**config.mk**
```make
export PLATFORM = ihp-sg13g2
export DESIGN_NAME = seg_scan_driver
export DESIGN_NICKNAME = d
export VERILOG_FILES = /design/src/rtl/seg_scan_driver.sv
export SDC_FILE = /design/constraint.sdc
export NUM_CORES = 1
export LEC_CHECK = 0
export BUFFER_PORTS_ARGS = -buffer_cell sg13g2_buf_2
export CAP_MARGIN = 20
export CELL_PAD_IN_SITES_DETAIL_PLACEMENT = 0
export CELL_PAD_IN_SITES_GLOBAL_PLACEMENT = 1
export CORE_ASPECT_RATIO = 0.7
export CORE_MARGIN = 24
export CORE_UTILIZATION = 52
export DETAILED_ROUTE_END_ITERATION = 12
export MAX_ROUTING_LAYER = Metal4
export PLACE_DENSITY_LB_ADDON = 0.1
export SLEW_MARGIN = 25
export SYNTH_ARGS = -nofsm -noshare
export SYNTH_HDL_FRONTEND = slang
export SYNTH_SLANG_ARGS = --single-unit
```
**constraint.sdc**
```tcl
create_clock -name clk -period 3.8 [get_ports clk]
set_input_delay 0.76 -clock clk [delete_from_list [all_inputs] [get_ports clk]]
set_output_delay 0.76 -clock clk [all_outputs]
set_load 0.01 [all_outputs]
```
**src/rtl/seg_scan_driver.sv**
```systemverilog
// Multiplexed common-anode 7-segment scan driver with double-buffered frame data.
// Optional leading-zero suppression is enabled by defining SEG_LEADING_ZERO_BLANK_EN.
module seg_scan_driver #(
  parameter int DIGITS      = 8,
  parameter int SCAN_CYCLES = 100000
) (
  input  logic                clk,
  input  logic                rst_n,
  input  logic                en,
  input  logic                load,
  input  logic [4*DIGITS-1:0] data,
  input  logic [DIGITS-1:0]   dp,
  input  logic [DIGITS-1:0]   blank,
  output logic [7:0]          seg_n,
  output logic [DIGITS-1:0]   an_n,
  output logic                frame_start
);

  localparam int PW = (SCAN_CYCLES > 1) ? $clog2(SCAN_CYCLES) : 1;
  localparam int IW = (DIGITS > 1) ? $clog2(DIGITS) : 1;
  localparam logic [PW-1:0] PSC_LAST = PW'(SCAN_CYCLES - 1);
  localparam logic [IW-1:0] IDX_LAST = IW'(DIGITS - 1);

  logic [PW-1:0]       psc_q, psc_d;
  logic [IW-1:0]       idx_q, idx_d;
  logic                run_q, run_d;
  logic [4*DIGITS-1:0] pend_data_q, pend_data_d, act_data_q, act_data_d;
  logic [DIGITS-1:0]   pend_dp_q, pend_dp_d, act_dp_q, act_dp_d;
  logic [DIGITS-1:0]   pend_blank_q, pend_blank_d, act_blank_q, act_blank_d;
  logic                pend_valid_q, pend_valid_d;
  logic [7:0]          seg_n_q, seg_n_d;
  logic [DIGITS-1:0]   an_n_q, an_n_d;
  logic                frame_start_q, frame_start_d;

  logic       tick, wrap;
  logic [3:0] cur_nib;
  logic       cur_dp, cur_blank, cur_supp;
  logic [7:0] cur_code;
`ifdef SEG_LEADING_ZERO_BLANK_EN
  logic       higher_zero;
  logic       nib_zero;
`endif

  function automatic logic [7:0] hex_code(input logic [3:0] n);
    case (n)
      4'h0: hex_code = 8'hC0;
      4'h1: hex_code = 8'hF9;
      4'h2: hex_code = 8'hA4;
      4'h3: hex_code = 8'hB0;
      4'h4: hex_code = 8'h99;
      4'h5: hex_code = 8'h92;
      4'h6: hex_code = 8'h82;
      4'h7: hex_code = 8'hF8;
      4'h8: hex_code = 8'h80;
      4'h9: hex_code = 8'h90;
      4'hA: hex_code = 8'h88;
      4'hB: hex_code = 8'h83;
      4'hC: hex_code = 8'hC6;
      4'hD: hex_code = 8'hA1;
      4'hE: hex_code = 8'h86;
      4'hF: hex_code = 8'h8E;
    endcase
  endfunction

  always_comb begin
    psc_d         = psc_q;
    idx_d         = idx_q;
    run_d         = en;
    pend_data_d   = pend_data_q;
    pend_dp_d     = pend_dp_q;
    pend_blank_d  = pend_blank_q;
    pend_valid_d  = pend_valid_q;
    act_data_d    = act_data_q;
    act_dp_d      = act_dp_q;
    act_blank_d   = act_blank_q;
    cur_nib       = 4'h0;
    cur_dp        = 1'b0;
    cur_blank     = 1'b1;
    cur_supp      = 1'b0;
    cur_code      = 8'hFF;
    seg_n_d       = 8'hFF;
    an_n_d        = '1;

    tick          = run_q && (psc_q == PSC_LAST);
    wrap          = en && tick && (idx_q == IDX_LAST);
    frame_start_d = wrap;

    // The first enabled cycle after reset or en low restarts digit 0 with a full slot.
    if (!en || !run_q) begin
      psc_d = '0;
      idx_d = '0;
    end else if (tick) begin
      psc_d = '0;
      idx_d = (idx_q == IDX_LAST) ? '0 : idx_q + 1'b1;
    end else begin
      psc_d = psc_q + 1'b1;
    end

    if (wrap && load) begin
      act_data_d   = data;
      act_dp_d     = dp;
      act_blank_d  = blank;
      pend_valid_d = 1'b0;
    end else if (wrap && pend_valid_q) begin
      act_data_d   = pend_data_q;
      act_dp_d     = pend_dp_q;
      act_blank_d  = pend_blank_q;
      pend_valid_d = 1'b0;
    end else if (load) begin
      pend_data_d  = data;
      pend_dp_d    = dp;
      pend_blank_d = blank;
      pend_valid_d = 1'b1;
    end

`ifdef SEG_LEADING_ZERO_BLANK_EN
    higher_zero = 1'b1;
    nib_zero    = 1'b0;
`endif
    for (int i = DIGITS - 1; i >= 0; i--) begin
`ifdef SEG_LEADING_ZERO_BLANK_EN
      nib_zero = (act_data_d[4*i +: 4] == 4'h0);
      if (IW'(i) == idx_d) cur_supp = (i != 0) && nib_zero && higher_zero;
      higher_zero = higher_zero && (nib_zero || act_blank_d[i]);
`endif
      if (IW'(i) == idx_d) begin
        cur_nib   = act_data_d[4*i +: 4];
        cur_dp    = act_dp_d[i];
        cur_blank = act_blank_d[i];
      end
    end

    cur_code = hex_code(cur_nib);
    if (en) begin
      an_n_d = ~(DIGITS'(1) << idx_d);
      if (cur_blank)     seg_n_d = 8'hFF;
      else if (cur_supp) seg_n_d = {~cur_dp, 7'h7F};
      else               seg_n_d = {~cur_dp, cur_code[6:0]};
    end
  end

  always_ff @(posedge clk or negedge rst_n) begin
    if (!rst_n) begin
      psc_q         <= '0;
      idx_q         <= '0;
      run_q         <= 1'b0;
      pend_data_q   <= '0;
      pend_dp_q     <= '0;
      pend_blank_q  <= '1;
      pend_valid_q  <= 1'b0;
      act_data_q    <= '0;
      act_dp_q      <= '0;
      act_blank_q   <= '1;
      seg_n_q       <= 8'hFF;
      an_n_q        <= '1;
      frame_start_q <= 1'b0;
    end else begin
      psc_q         <= psc_d;
      idx_q         <= idx_d;
      run_q         <= run_d;
      pend_data_q   <= pend_data_d;
      pend_dp_q     <= pend_dp_d;
      pend_blank_q  <= pend_blank_d;
      pend_valid_q  <= pend_valid_d;
      act_data_q    <= act_data_d;
      act_dp_q      <= act_dp_d;
      act_blank_q   <= act_blank_d;
      seg_n_q       <= seg_n_d;
      an_n_q        <= an_n_d;
      frame_start_q <= frame_start_d;
    end
  end

  assign seg_n       = seg_n_q;
  assign an_n        = an_n_q;
  assign frame_start = frame_start_q;

endmodule

```
* Word level (Yosys, flattened, before mapping)
Memory sizes are Yosys's and may differ from the RTL's.
Index checks and enable logic that the tools add are counted.
** Storage, ports and cells
- Bits in registers :: 135
- Output and inout bits :: 17
- Memory bits (read-only) :: 112
- Word-level logic and storage cells :: 82
- Memories kept :: 1
** Operators by class
- Eq/ne operators :: 9
- Bitwise operators :: 4
- Reduce and logical (&&, ||, !) cells :: 11
- Add/sub/neg operators :: 2
- Shift operators :: 1
- Mux-type cells :: 41
** Memory list
- (no name shown) :: depth 16, width 7, read ports 1, clocked after Yosys merged registers in 0, wr ports 0, RTL line 45 : case (n)
** Operators with widths (number)
- 32-bit 2-to-1 mux :: 2
- 8-bit 2-to-1 mux :: 7
- 17-bit 2-to-1 mux :: 2
- 4-bit 2-to-1 mux :: 8
- 1-bit 2-to-1 mux :: 19
- 17-bit by 1-bit adder with 17-bit output, second input constant :: 1
- 17-bit equality test, second input constant :: 1
- 3-bit equality test, first input constant :: 4
- 3-bit 2-to-1 mux :: 3
- 8-bit inverter :: 1
- 1-bit by 3-bit << shifter with 8-bit output, first input constant :: 1
- 2-bit by 3-bit equality test with 1-bit output, first input constant :: 2
- 1-bit logical AND :: 5
- 3-bit by 1-bit adder with 3-bit output, second input constant :: 1
- 1-bit by 3-bit equality test with 1-bit output, first input constant :: 1
- 3-bit equality test, second input constant :: 1
- 3-bit logical NOT :: 1
- 1-bit inverter :: 3
- 3-bit AND reduction :: 1
- 3-bit nonzero test :: 1
- 1-bit logical NOT :: 2
- 1-bit logical OR :: 1

* Longest topological paths before layout
Gate-level depths: netlist of run 1.
- Depth in word-level cells :: 18
- Depth in mapped cells :: 16

* Worst setup path before layout of run 1
No wires, ideal clock.
- Path kind :: input to register
- Start point :: input port en
- End point :: register seg_n_q[2], in the netlist seg_n[2]
- Arrival :: 2.264 ns
- Data required time :: 3.662 ns
- Stages :: 14
- Path slack :: 1.398 ns
- Buffers on the path :: 4
- Path through :: nand4_1 -> buf_2 -> or4_1 -> nor4_2 -> buf_2 -> nor2_1 -> nor3_1 -> a22oi_1 -> nand4_1 -> buf_2 -> buf_2 -> nand2b_1 -> o21ai_1 -> a221oi_1
** RTL lines
- start, declared :: RTL line 9 : input logic en,
- 1-bit logical AND (*) (2 in a row) :: RTL line 85 : wrap = en && tick && (idx_q == IDX_LAST);
- 1-bit logical AND :: RTL line 104 : end else if (wrap && pend_valid_q) begin
- 32-bit 2-to-1 mux :: RTL line 104
- 32-bit 2-to-1 mux (*) :: RTL line 99 : if (wrap && load) begin
- named net act_data_d[22] :: RTL line 27 : logic [4*DIGITS-1:0] pend_data_q, pend_data_d, act_data_q, act_data_d;
- 4-bit 2-to-1 mux (*) (6 in a row) :: RTL line 126 : if (IW'(i) == idx_d) begin
- memory read 16 x 7 bit (*)
- 8-bit 2-to-1 mux (*) :: RTL line 136 : if (cur_blank) seg_n_d = 8'hFF;
- 8-bit 2-to-1 mux (*) :: RTL line 134 : if (en) begin
- end signal, assigned :: RTL line 168 : seg_n_q <= seg_n_d;
- end, declared :: RTL line 31 : logic [7:0] seg_n_q, seg_n_d;
Mark *: on every way through the listed nets, which the timed path passes. The rest lies on a longest branch.
A chain may end at the register's enable or synchronous reset.

* Worst setup path in the final report of run 1
Same ends and word-level chain as after synthesis.

==> results by group, run 1 <==
Outcome
  • Outcome: finished with violations
  • Failing checks: fanout limit

Worst setup path
  • Worst Path Max Fanout: 8
  • Critical Path RT: 3.99 ns
  • WS Path Type: in -> reg
  • Setup crit end kind: flip-flop
  • Startpoint Class: input pin
  • RR Startpoint: psc_q[2]$_DFF_PN0_
  • R2r setup slk: 0.98 ns
  • Critical Path AT: 3.07 ns
  • Crit path from: en

Floorplanning
  • Core area: 0.0215 sq mm
  • Chip height: 173 microns
  • Die Area: 0.0391 sq mm
  • Die Wd: 226 microns
  • Tapcells: 0
  • Starting Density: 0.537
  • Core Rows: 32
  • Io pins: 69

Placement
  • RePlAce Congestion: 0.615
  • Port bufs: 68
  • Post-DP HPWL: 17500 microns

Yosys
  • Seq/Total Area, Yosys: 0.571
  • Syn Nets: 679
  • Distinct cells, synth: 30
  • Synthesized area: 0.0116 sq mm
  • Cell count after synthesis: 627
  • Synth warn: 1
  • Ys flop type: dfrbpq_1
  • Avg Cell Area, Syn: 18.5 sq um
  • #FFs+latches synth: 135

Route
  • DRT Pass-1 Iters: 4
  • Wirelength, routed: 23300 microns
  • Vias/cell: 6.46
  • Routed Antenna Nets: 0
  • DRC errors left: 0
  • WL/cell: 30.4 microns
  • Routed vias: 4943
  • Starting DRT DRC Count: 283

CTS
  • Root buf cell: buf_8
  • CTS tree: built
  • H-tree Lvls: 5
  • Sink Count: 135
  • Setup repair bufs after CTS: 0
  • Num CTS Buffers: 49
  • Post-CTS sizing: 0
  • Clock-pin slew on the worst setup and hold paths: 0.03 ns
  • Hold Buf Count CTS: 0
  • Clk Latency, worst-skew pair: 0.37 ns
  • CTS Buffer Depth: 3

Final layout
  • NumNets Final: 812
  • Most frequent cells in the layout: dfrbpq_1 (135), nor2_1 (114), buf_2 (70), buf_1 (58), mux2_1 (54)
  • Most common cell after layout, fill and taps aside: dfrbpq_1
  • Number of fill cells: 1009
  • Synth-to-Final Area Change: 19.3%
  • Layout cell share with drive strength beyond 1: 0.165
  • # diodes: 0
  • Util after Layout: 0.641

Timing
  • Worst Tran Pin Value: 0.578 ns
  • Final Hold Fails: 0
  • Setup TNS Final: 0 ns
  • RSZ-0062 raised after global routing: no
  • Final Critical Period: 2.88 ns
  • FMAX: 348 MHz
  • Setup Viol. Count Final: 0
  • Rel. slew slack: 0.770
  • Pins over their fanout limit: 1
  • Final period util: 0.757
  • Final Skew: 0.00871 ns
  • Slew Viols, Final: 0

Global routing
  • Vias in the first global route: 5388
  • Tot GR Track Use: 0.112
  • Initial antenna violation count: 0
  • First-pass GRT wire length: 37000 microns
  • Largest net degree at the start of global routing: 17
  • Global route total overflow: 0

Power
  • Pwr Density: 280 mW/mm^2
  • Peak VDD IR: 2.84 mV
  • Leak: 583 nW

Worst hold path
  • Worst hold-check path type: reg -> reg
  • Hold path startpoint: pend_blank_q[1]$_DFFE_PN1P_

Run
  • Max-cap violations: 0
==> through the flow <==
step | hold WS (ns) | worst slack (ns) | cell area, sq um | instances | power [mW]
2_1_floorplan | 0.260 | 1.40 | 11600 | 627 | 2.04
3_3_place_gp | 0.272 | 0.673 | 12300 | 709 | 2.10
3_5_place_dp | 0.276 | 0.622 | 12300 | 709 | 2.10
4_1_cts | 0.285 | 0.989 | 13800 | 765 | 3.87
5_1_grt | 0.304 | 0.742 | 13800 | 765 | 3.96
6_report | 0.285 | 0.923 | 13800 | 765 | 3.86
==> Yosys cell counts, types with 10 or more instances <==
cell / count / area share
buf_1: 33 / 0.021
nand2b_1: 11 / 0.0086
a221oi_1: 15 / 0.019
xnor2_1: 13 / 0.016
a22oi_1: 24 / 0.022
nand2_1: 33 / 0.021
nor3_1: 26 / 0.020
nand3b_1: 10 / 0.011
mux2_1: 54 / 0.085
dfrbpq_1: 135 / 0.57
nor2_1: 114 / 0.071
o21ai_1: 31 / 0.024
buf_2: 11 / 0.0086
nand4_1: 10 / 0.0094
a21oi_1: 11 / 0.0086
inv_1: 32 / 0.015
==> area by class of cell <==
type | instances | area [sq um] | area share
timing repair buffer | 128 | 1060 | 0.0765
multi-input combinational | 414 | 4420 | 0.320
clock buffer | 49 | 1500 | 0.109
clock inverter | 7 | 38.1 | 0.00276
inverter | 32 | 174 | 0.0126
sequential | 135 | 6610 | 0.479
==> critical path, stage by stage <==
cell and delay (ns):
buf_2 0.09, nand4_1 0.30, or4_1 0.30, nor4_2 0.27
buf_1 0.24, nor2_1 0.07, nor3_1 0.18, a22oi_1 0.13
nand4_1 0.21, buf_1 0.18, nand2b_1 0.11, o21ai_1 0.08
a221oi_1 0.15
==> cells by family after synthesis <==
logic type | after synthesis | share of synthesized area
xor+xnor | 20 | 0.0251
flops | 135 | 0.571
compound gates | 83 | 0.0764
simple gates | 257 | 0.196
mux | 54 | 0.0846
buf+inv | 78 | 0.0469
==> worst paths after layout <==
check                                              endpoint  depth (start not counted)
worst min register to register  pend_blank_q[1]$_DFFE_PN1P_                          2
worst max register to register           seg_n[1]$_DFF_PN1_                         11
max in group asynchronous          act_blank_q[3]$_DFF_PN1_                          5
worst max-delay path                     seg_n[2]$_DFF_PN1_                         13
min in group asynchronous          pend_dp_q[3]$_DFFE_PN0P_                          1
worst min-delay path            pend_blank_q[1]$_DFFE_PN1P_                          2
==> routing by layer <==
metal   routed length [microns]  track usage  vias to the layer above
Metal1                        -            -                     2527
Metal2                    11500        0.187                     2352
Metal3                    11400        0.140                       64
Metal4                      375     0.000992                        0
Metal5                        0            -                        -
==> state kept, by name (all words and copies together) (netlist names) <==
| register | count |
|---|---|
| pend_blank_q | 8 |
| an_n | 8 |
| run_q | 1 |
| frame_start | 1 |
| idx_q | 3 |
| act_dp_q | 8 |
| act_data_q | 32 |
| act_blank_q | 8 |
| pend_data_q | 32 |
| psc_q | 17 |
| pend_valid_q | 1 |
| pend_dp_q | 8 |
| seg_n | 8 |
==> power by group <==
part	total, mW	internal, mW	switching (mW)
sequential	1.99	1.97	0.0199
combinational	0.0993	0.0467	0.0525
clock	1.77	1.25	0.522
Note: power is estimated with default switching activity, not from simulation.
==> run 2, diff against run 1 <==
--- a/config.mk
+++ b/config.mk
@@ -11,7 +11,7 @@
 export CELL_PAD_IN_SITES_GLOBAL_PLACEMENT = 1
 export CORE_ASPECT_RATIO = 0.7
 export CORE_MARGIN = 24
-export CORE_UTILIZATION = 52
+export CORE_UTILIZATION = 43
 export DETAILED_ROUTE_END_ITERATION = 12
 export MAX_ROUTING_LAYER = Metal4
 export PLACE_DENSITY_LB_ADDON = 0.1
==> constraint.sdc (replaced) <==
create_clock -name clk -period 2.4 [get_ports clk]
set_input_delay 0.48 -clock clk [delete_from_list [all_inputs] [get_ports clk]]
set_output_delay 0.48 -clock clk [all_outputs]
set_load 0.01 [all_outputs]
==> results by group, run 2 (synthesized netlist as in run 1, its figures left out) <==
Outcome
  • Outcome: finished with violations
  • Failing checks: fanout limit

Global routing
  • Global route total overflow: 0
  • Vias in the first global route: 5471
  • First-pass GRT wire length: 38600 microns
  • Initial antenna violation count: 0
  • Tot GR Track Use: 0.103
  • Largest net degree at the start of global routing: 17

Timing
  • FMAX: 444 MHz
  • Final WS setup: 0.145 ns
  • Final Skew: 0.00830 ns
  • Final Hold Fails: 0
  • Slew Viols, Final: 0
  • Rel. slew slack: 0.889
  • Pins over their fanout limit: 1
  • Final period util: 0.939
  • Final Critical Period: 2.25 ns
  • Setup Viol. Count Final: 0
  • Worst Tran Pin Value: 0.277 ns
  • Setup TNS Final: 0 ns

Worst hold path
  • Hold path cells: 2
  • Worst hold-check path type: in -> reg
  • Hold Crit Endpoint: pend_blank_q[2]$_DFFE_PN1P_
  • Hold path startpoint: blank[2]

Final layout
  • Layout cell share with drive strength beyond 1: 0.208
  • Synth-to-Final Area Change: 24.7%
  • Largest registers: act_data_q: 32 flops, pend_data_q: 32 flops, psc_q: 17 flops
  • Most common cell after layout, fill and taps aside: dfrbpq_1
  • Final Cell Area: 0.0144 sq mm
  • NumNets Final: 868
  • Layout Cells excl Fill: 821
  • Reg area: 0.00662 sq mm
  • Number of fill cells: 1378
  • Area of the multi-input gates: 0.00445 sq mm
  • # diodes: 0
  • Most frequent cells in the layout: dfrbpq_1 (134), nor2_1 (113), buf_2 (93), buf_1 (78), mux2_1 (54)

Floorplanning
  • Die Area: 0.0452 sq mm
  • Core area: 0.0259 sq mm
  • Io pins: 69
  • Chip height: 185 microns
  • Core Rows: 35
  • Starting Density: 0.447
  • Tapcells: 0
  • Die Wd: 244 microns

Route
  • DRC errors left: 0
  • Starting DRT DRC Count: 222
  • Vias/cell: 6.24
  • DRT Pass-1 Iters: 4
  • Routed vias: 5126
  • Wirelength, routed: 25300 microns
  • WL/cell: 30.8 microns
  • Routed Antenna Nets: 0

Placement
  • Placed cell areas: 0.0127 sq mm
  • Place WS: -0.0959 ns
  • Port bufs: 68
  • RePlAce Congestion: 0.595
  • Inst Count DP: 747
  • Post-DP HPWL: 19100 microns

Worst setup path
  • Setup crit end kind: flip-flop
  • Worst Path Max Fanout: 8
  • Critical Path RT: 2.62 ns
  • Critical Path AT: 2.48 ns
  • RR Endpoint: seg_n[1]$_DFF_PN1_
  • Startpoint Class: flip-flop
  • FF-to-FF path depth: 14
  • RR Startpoint: psc_q[8]$_DFF_PN0_
  • R2r setup slk: 0.15 ns
  • WS Path Type: reg -> reg

CTS
  • Num CTS Buffers: 49
  • Clk Latency, worst-skew pair: 0.36 ns
  • CTS tree: built
  • Root buf cell: buf_8
  • CTS Buffer Depth: 3
  • Clock-pin slew on the worst setup and hold paths: 0.02 ns
  • Sink Count: 135
  • H-tree Lvls: 5

Power
  • Pwr Density: 425 mW/mm^2
  • Leak: 819 nW
  • Peak VDD IR: 6.15 mV

Run
  • Max-cap violations: 0
## run 2: per-stage QoR
stage	power, mW	util	hold slack [ns]
floorplan	3.23	-	0.260
global placement	3.33	0.489	0.273
detailed placement	3.33	0.489	0.278
CTS	6.14	0.550	0.238
global route	6.29	0.557	0.236
finish	6.13	0.557	0.267
## run 2: report_power, final
group | internal, mW | switching [mW]
sequential | 3.12 | 0.0285
clock | 1.98 | 0.838
combinational | 0.0783 | 0.0884
## run 2: critical path: stages, from the launching register on
cell and delay, ns:
dfrbpq_1 0.20, nand2b_2 0.14, or3_1 0.18, buf_1 0.14, or4_1 0.25, buf_4 0.11
buf_1 0.16, nor2_1 0.09, nor3_1 0.08, a22oi_1 0.11, and4_2 0.24, buf_1 0.12
nor2_1 0.06, a21o_1 0.11, a221oi_1 0.12
## run 2: repair_timing
item | CTS | global route
setup endpoints to repair | 4 | 8
pin swaps | 1 | 15
resized for setup | 0 | 18
hold buffers | 0 | 0
setup buffers | 2 | 16
## run 2: worst max-delay path by stage
stage	cells after the start	start	endpoint	slack, ns
after CTS	11	psc_q[11]$_DFF_PN0_	seg_n[0]$_DFF_PN1_	0.001
final	14	psc_q[8]$_DFF_PN0_	seg_n[1]$_DFF_PN1_	0.15
after floorplan	14	en	seg_n[2]$_DFF_PN1_	0.28
after global routing	14	psc_q[8]$_DFF_PN0_	seg_n[6]$_DFF_PN1_	-0.01
after detailed placement	14	en	seg_n[0]$_DFF_PN1_	-0.1
after global placement	15	en	seg_n[0]$_DFF_PN1_	-0.04
## run 2: final cells by class
cell class,instances,share of cell area
multi-input combinational,414,0.308
inverter,32,0.0121
timing repair buffer,184,0.114
clock buffer,49,0.104
clock inverter,7,0.00264
sequential,135,0.458
## run 2: layer usage
metal / track usage / wire length (microns) / up-vias / part of all wire
Metal5: - / 0 / - / 0
Metal4: 0 / 362 / 0 / 0.014
Metal3: 0.131 / 12400 / 74 / 0.49
Metal2: 0.172 / 12500 / 2406 / 0.49
Metal1: - / - / 2646 / -
==> run 3, diff against run 2 <==
--- a/config.mk
+++ b/config.mk
@@ -12,6 +12,7 @@
 export CORE_ASPECT_RATIO = 0.7
 export CORE_MARGIN = 24
 export CORE_UTILIZATION = 43
+export CTS_BUF_LIST = sg13g2_buf_16
 export DETAILED_ROUTE_END_ITERATION = 12
 export MAX_ROUTING_LAYER = Metal4
 export PLACE_DENSITY_LB_ADDON = 0.1
==> results by group, run 3 (synthesized netlist as in run 1, its figures left out) <==
Outcome
  • Outcome: finished with violations
  • Failing checks: fanout limit

Global routing
  • Vias in the first global route: 5479
  • Largest net degree at the start of global routing: 17
  • Global route total overflow: 0
  • Tot GR Track Use: 0.104
  • First-pass GRT wire length: 38900 microns
  • Initial antenna violation count: 0

Worst setup path
  • WS Path Type: reg -> reg
  • Crit path from: psc_q[8]$_DFF_PN0_
  • Critical Path Slowest Stage Cell: or4_1
  • RR Startpoint: psc_q[8]$_DFF_PN0_
  • Critical Path AT: 2.42 ns
  • CP max stage delay: 0.26 ns
  • WP buf/inv: 4
  • Worst Path Max Fanout: 8
  • Worst path cell trace: nand2b_2 -> or3_1 -> buf_1 -> or4_1 -> buf_4 -> buf_1 -> nor2_1 -> nor3_1 -> a22oi_1 -> and4_2 -> buf_1 -> nor2_1 -> a21o_1 -> a221oi_1
  • Crit-path most repeated cell: buf_1
  • Setup crit end kind: flip-flop
  • CP delay by family, top: simple AND/OR/NAND/NOR gates
  • Critical Path RT: 2.54 ns
  • Startpoint Class: flip-flop

CTS
  • Clock-pin slew on the worst setup and hold paths: 0.02 ns
  • Root buf cell: buf_16
  • Num CTS Buffers: 49
  • Hold Buf Count CTS: 0
  • CTS tree: built
  • Clk Latency, worst-skew pair: 0.29 ns
  • CTS Buffer Depth: 3
  • Sink Count: 135
  • H-tree Lvls: 5

Worst hold path
  • Worst hold-check path type: reg -> reg
  • Hold path startpoint: pend_data_q[9]$_DFFE_PN0P_

Route
  • Wl on Metal2: 12700 microns
  • WL/cell: 31.0 microns
  • Metal4 routed WL: 372 microns
  • Starting DRT DRC Count: 257
  • Metal3 wirelength from detailed routing: 12400 microns
  • Vias/cell: 6.22
  • Routed vias: 5092
  • DRT Pass-1 Iters: 4
  • DRC errors left: 0
  • Wirelength, routed: 25400 microns
  • Routed Antenna Nets: 0

Floorplanning
  • Chip height: 185 microns
  • Die Wd: 244 microns
  • Io pins: 69
  • Core Rows: 35
  • Tapcells: 0
  • Die Area: 0.0452 sq mm
  • Starting Density: 0.447
  • Core area: 0.0259 sq mm

Power
  • Pwr Density: 482 mW/mm^2
  • Power Total: 7.29 mW
  • Leak: 799 nW
  • Peak VDD IR: 10.7 mV

Timing
  • Worst hold slack: 0.280 ns
  • Rel. slew slack: 0.887
  • Final Skew: 0.00833 ns
  • Final WS setup: 0.118 ns
  • Setup Viol. Count Final: 0
  • Final Hold Fails: 0
  • FMAX: 438 MHz
  • Slew Viols, Final: 0
  • Pins over their fanout limit: 1
  • Setup TNS Final: 0 ns
  • Worst Tran Pin Value: 0.283 ns
  • Final period util: 0.951
  • Final Critical Period: 2.28 ns

Final layout
  • Most frequent cells in the layout: dfrbpq_1 (135), nor2_1 (113), buf_2 (94), buf_1 (76), mux2_1 (54)
  • Largest registers: act_data_q: 32 flops, pend_data_q: 32 flops, psc_q: 17 flops
  • Synth-to-Final Area Change: 30.7%
  • NumNets Final: 866
  • # diodes: 0
  • Layout cell share with drive strength beyond 1: 0.208
  • Final Cell Area: 0.0151 sq mm
  • Number of fill cells: 1311
  • Most common cell after layout, fill and taps aside: dfrbpq_1

Placement
  • Post-DP HPWL: 19100 microns
  • Placed cell areas: 0.0127 sq mm
  • Place WS: -0.0959 ns
  • Port bufs: 68
  • RePlAce Congestion: 0.595

Run
  • Max-cap violations: 0
[run 3: cell types whose count changed in the layout (fill, tap and decap cells not counted), sizes merged]
cell / before / now
buf: 233 / 231
[run 3: path summary, 6_finish.rpt]
path,end,slack (ns),cells after the start
max in group asynchronous,act_data_q[13]$_DFF_PN0_,1.25,4
min in group asynchronous,seg_n[6]$_DFF_PN1_,0.50,2
max,seg_n[1]$_DFF_PN1_,0.12,14
min reg2reg,pend_data_q[9]$_DFFE_PN0P_,0.28,2
min,pend_data_q[9]$_DFFE_PN0P_,0.28,2
max reg2reg,seg_n[1]$_DFF_PN1_,0.12,14
[run 3: area by class of cell]
type	count	area, sq um	share of cell area
clock buffers	49	2220	0.147
clock inverters	7	38.1	0.00252
inverters	32	174	0.0115
multi-input cells	414	4450	0.294
flip-flops and latches	135	6610	0.437
repair buffers	182	1630	0.108
[run 3: through the flow]
| step | cells | util |
|---|---|---|
| floorplan | 627 | - |
| global placement | 747 | 0.489 |
| detailed placement | 747 | 0.489 |
| CTS | 805 | 0.577 |
| global route | 819 | 0.584 |
| finish | 819 | 0.584 |
[run 3: where the power goes]
part	switching, mW	total (mW)	internal (mW)
sequential	0.0284	3.15	3.12
clock	1.01	3.97	2.96
combinational	0.0879	0.166	0.0783
total	1.13	7.29	6.16
[run 3: per-layer routing]
metal / part of all wire / GRT usage
Metal5: 0 / -
Metal4: 0.015 / 0.000777
Metal3: 0.49 / 0.132
Metal2: 0.50 / 0.173
[run 3: tightest hold or removal path: stages (launching register included)]
cell      delay [ns]
dfrbpq_1        0.17
nand2_1         0.04
o21ai_1         0.04
[run 3: repair_timing]
| action | in CTS | in global routing |
|---|---|---|
| pin swaps | 1 | 11 |
| setup buffers | 2 | 14 |
| resized for setup | 0 | 15 |
| cloned | 0 | 0 |
| endpoints found under the setup margin | 4 | 8 |
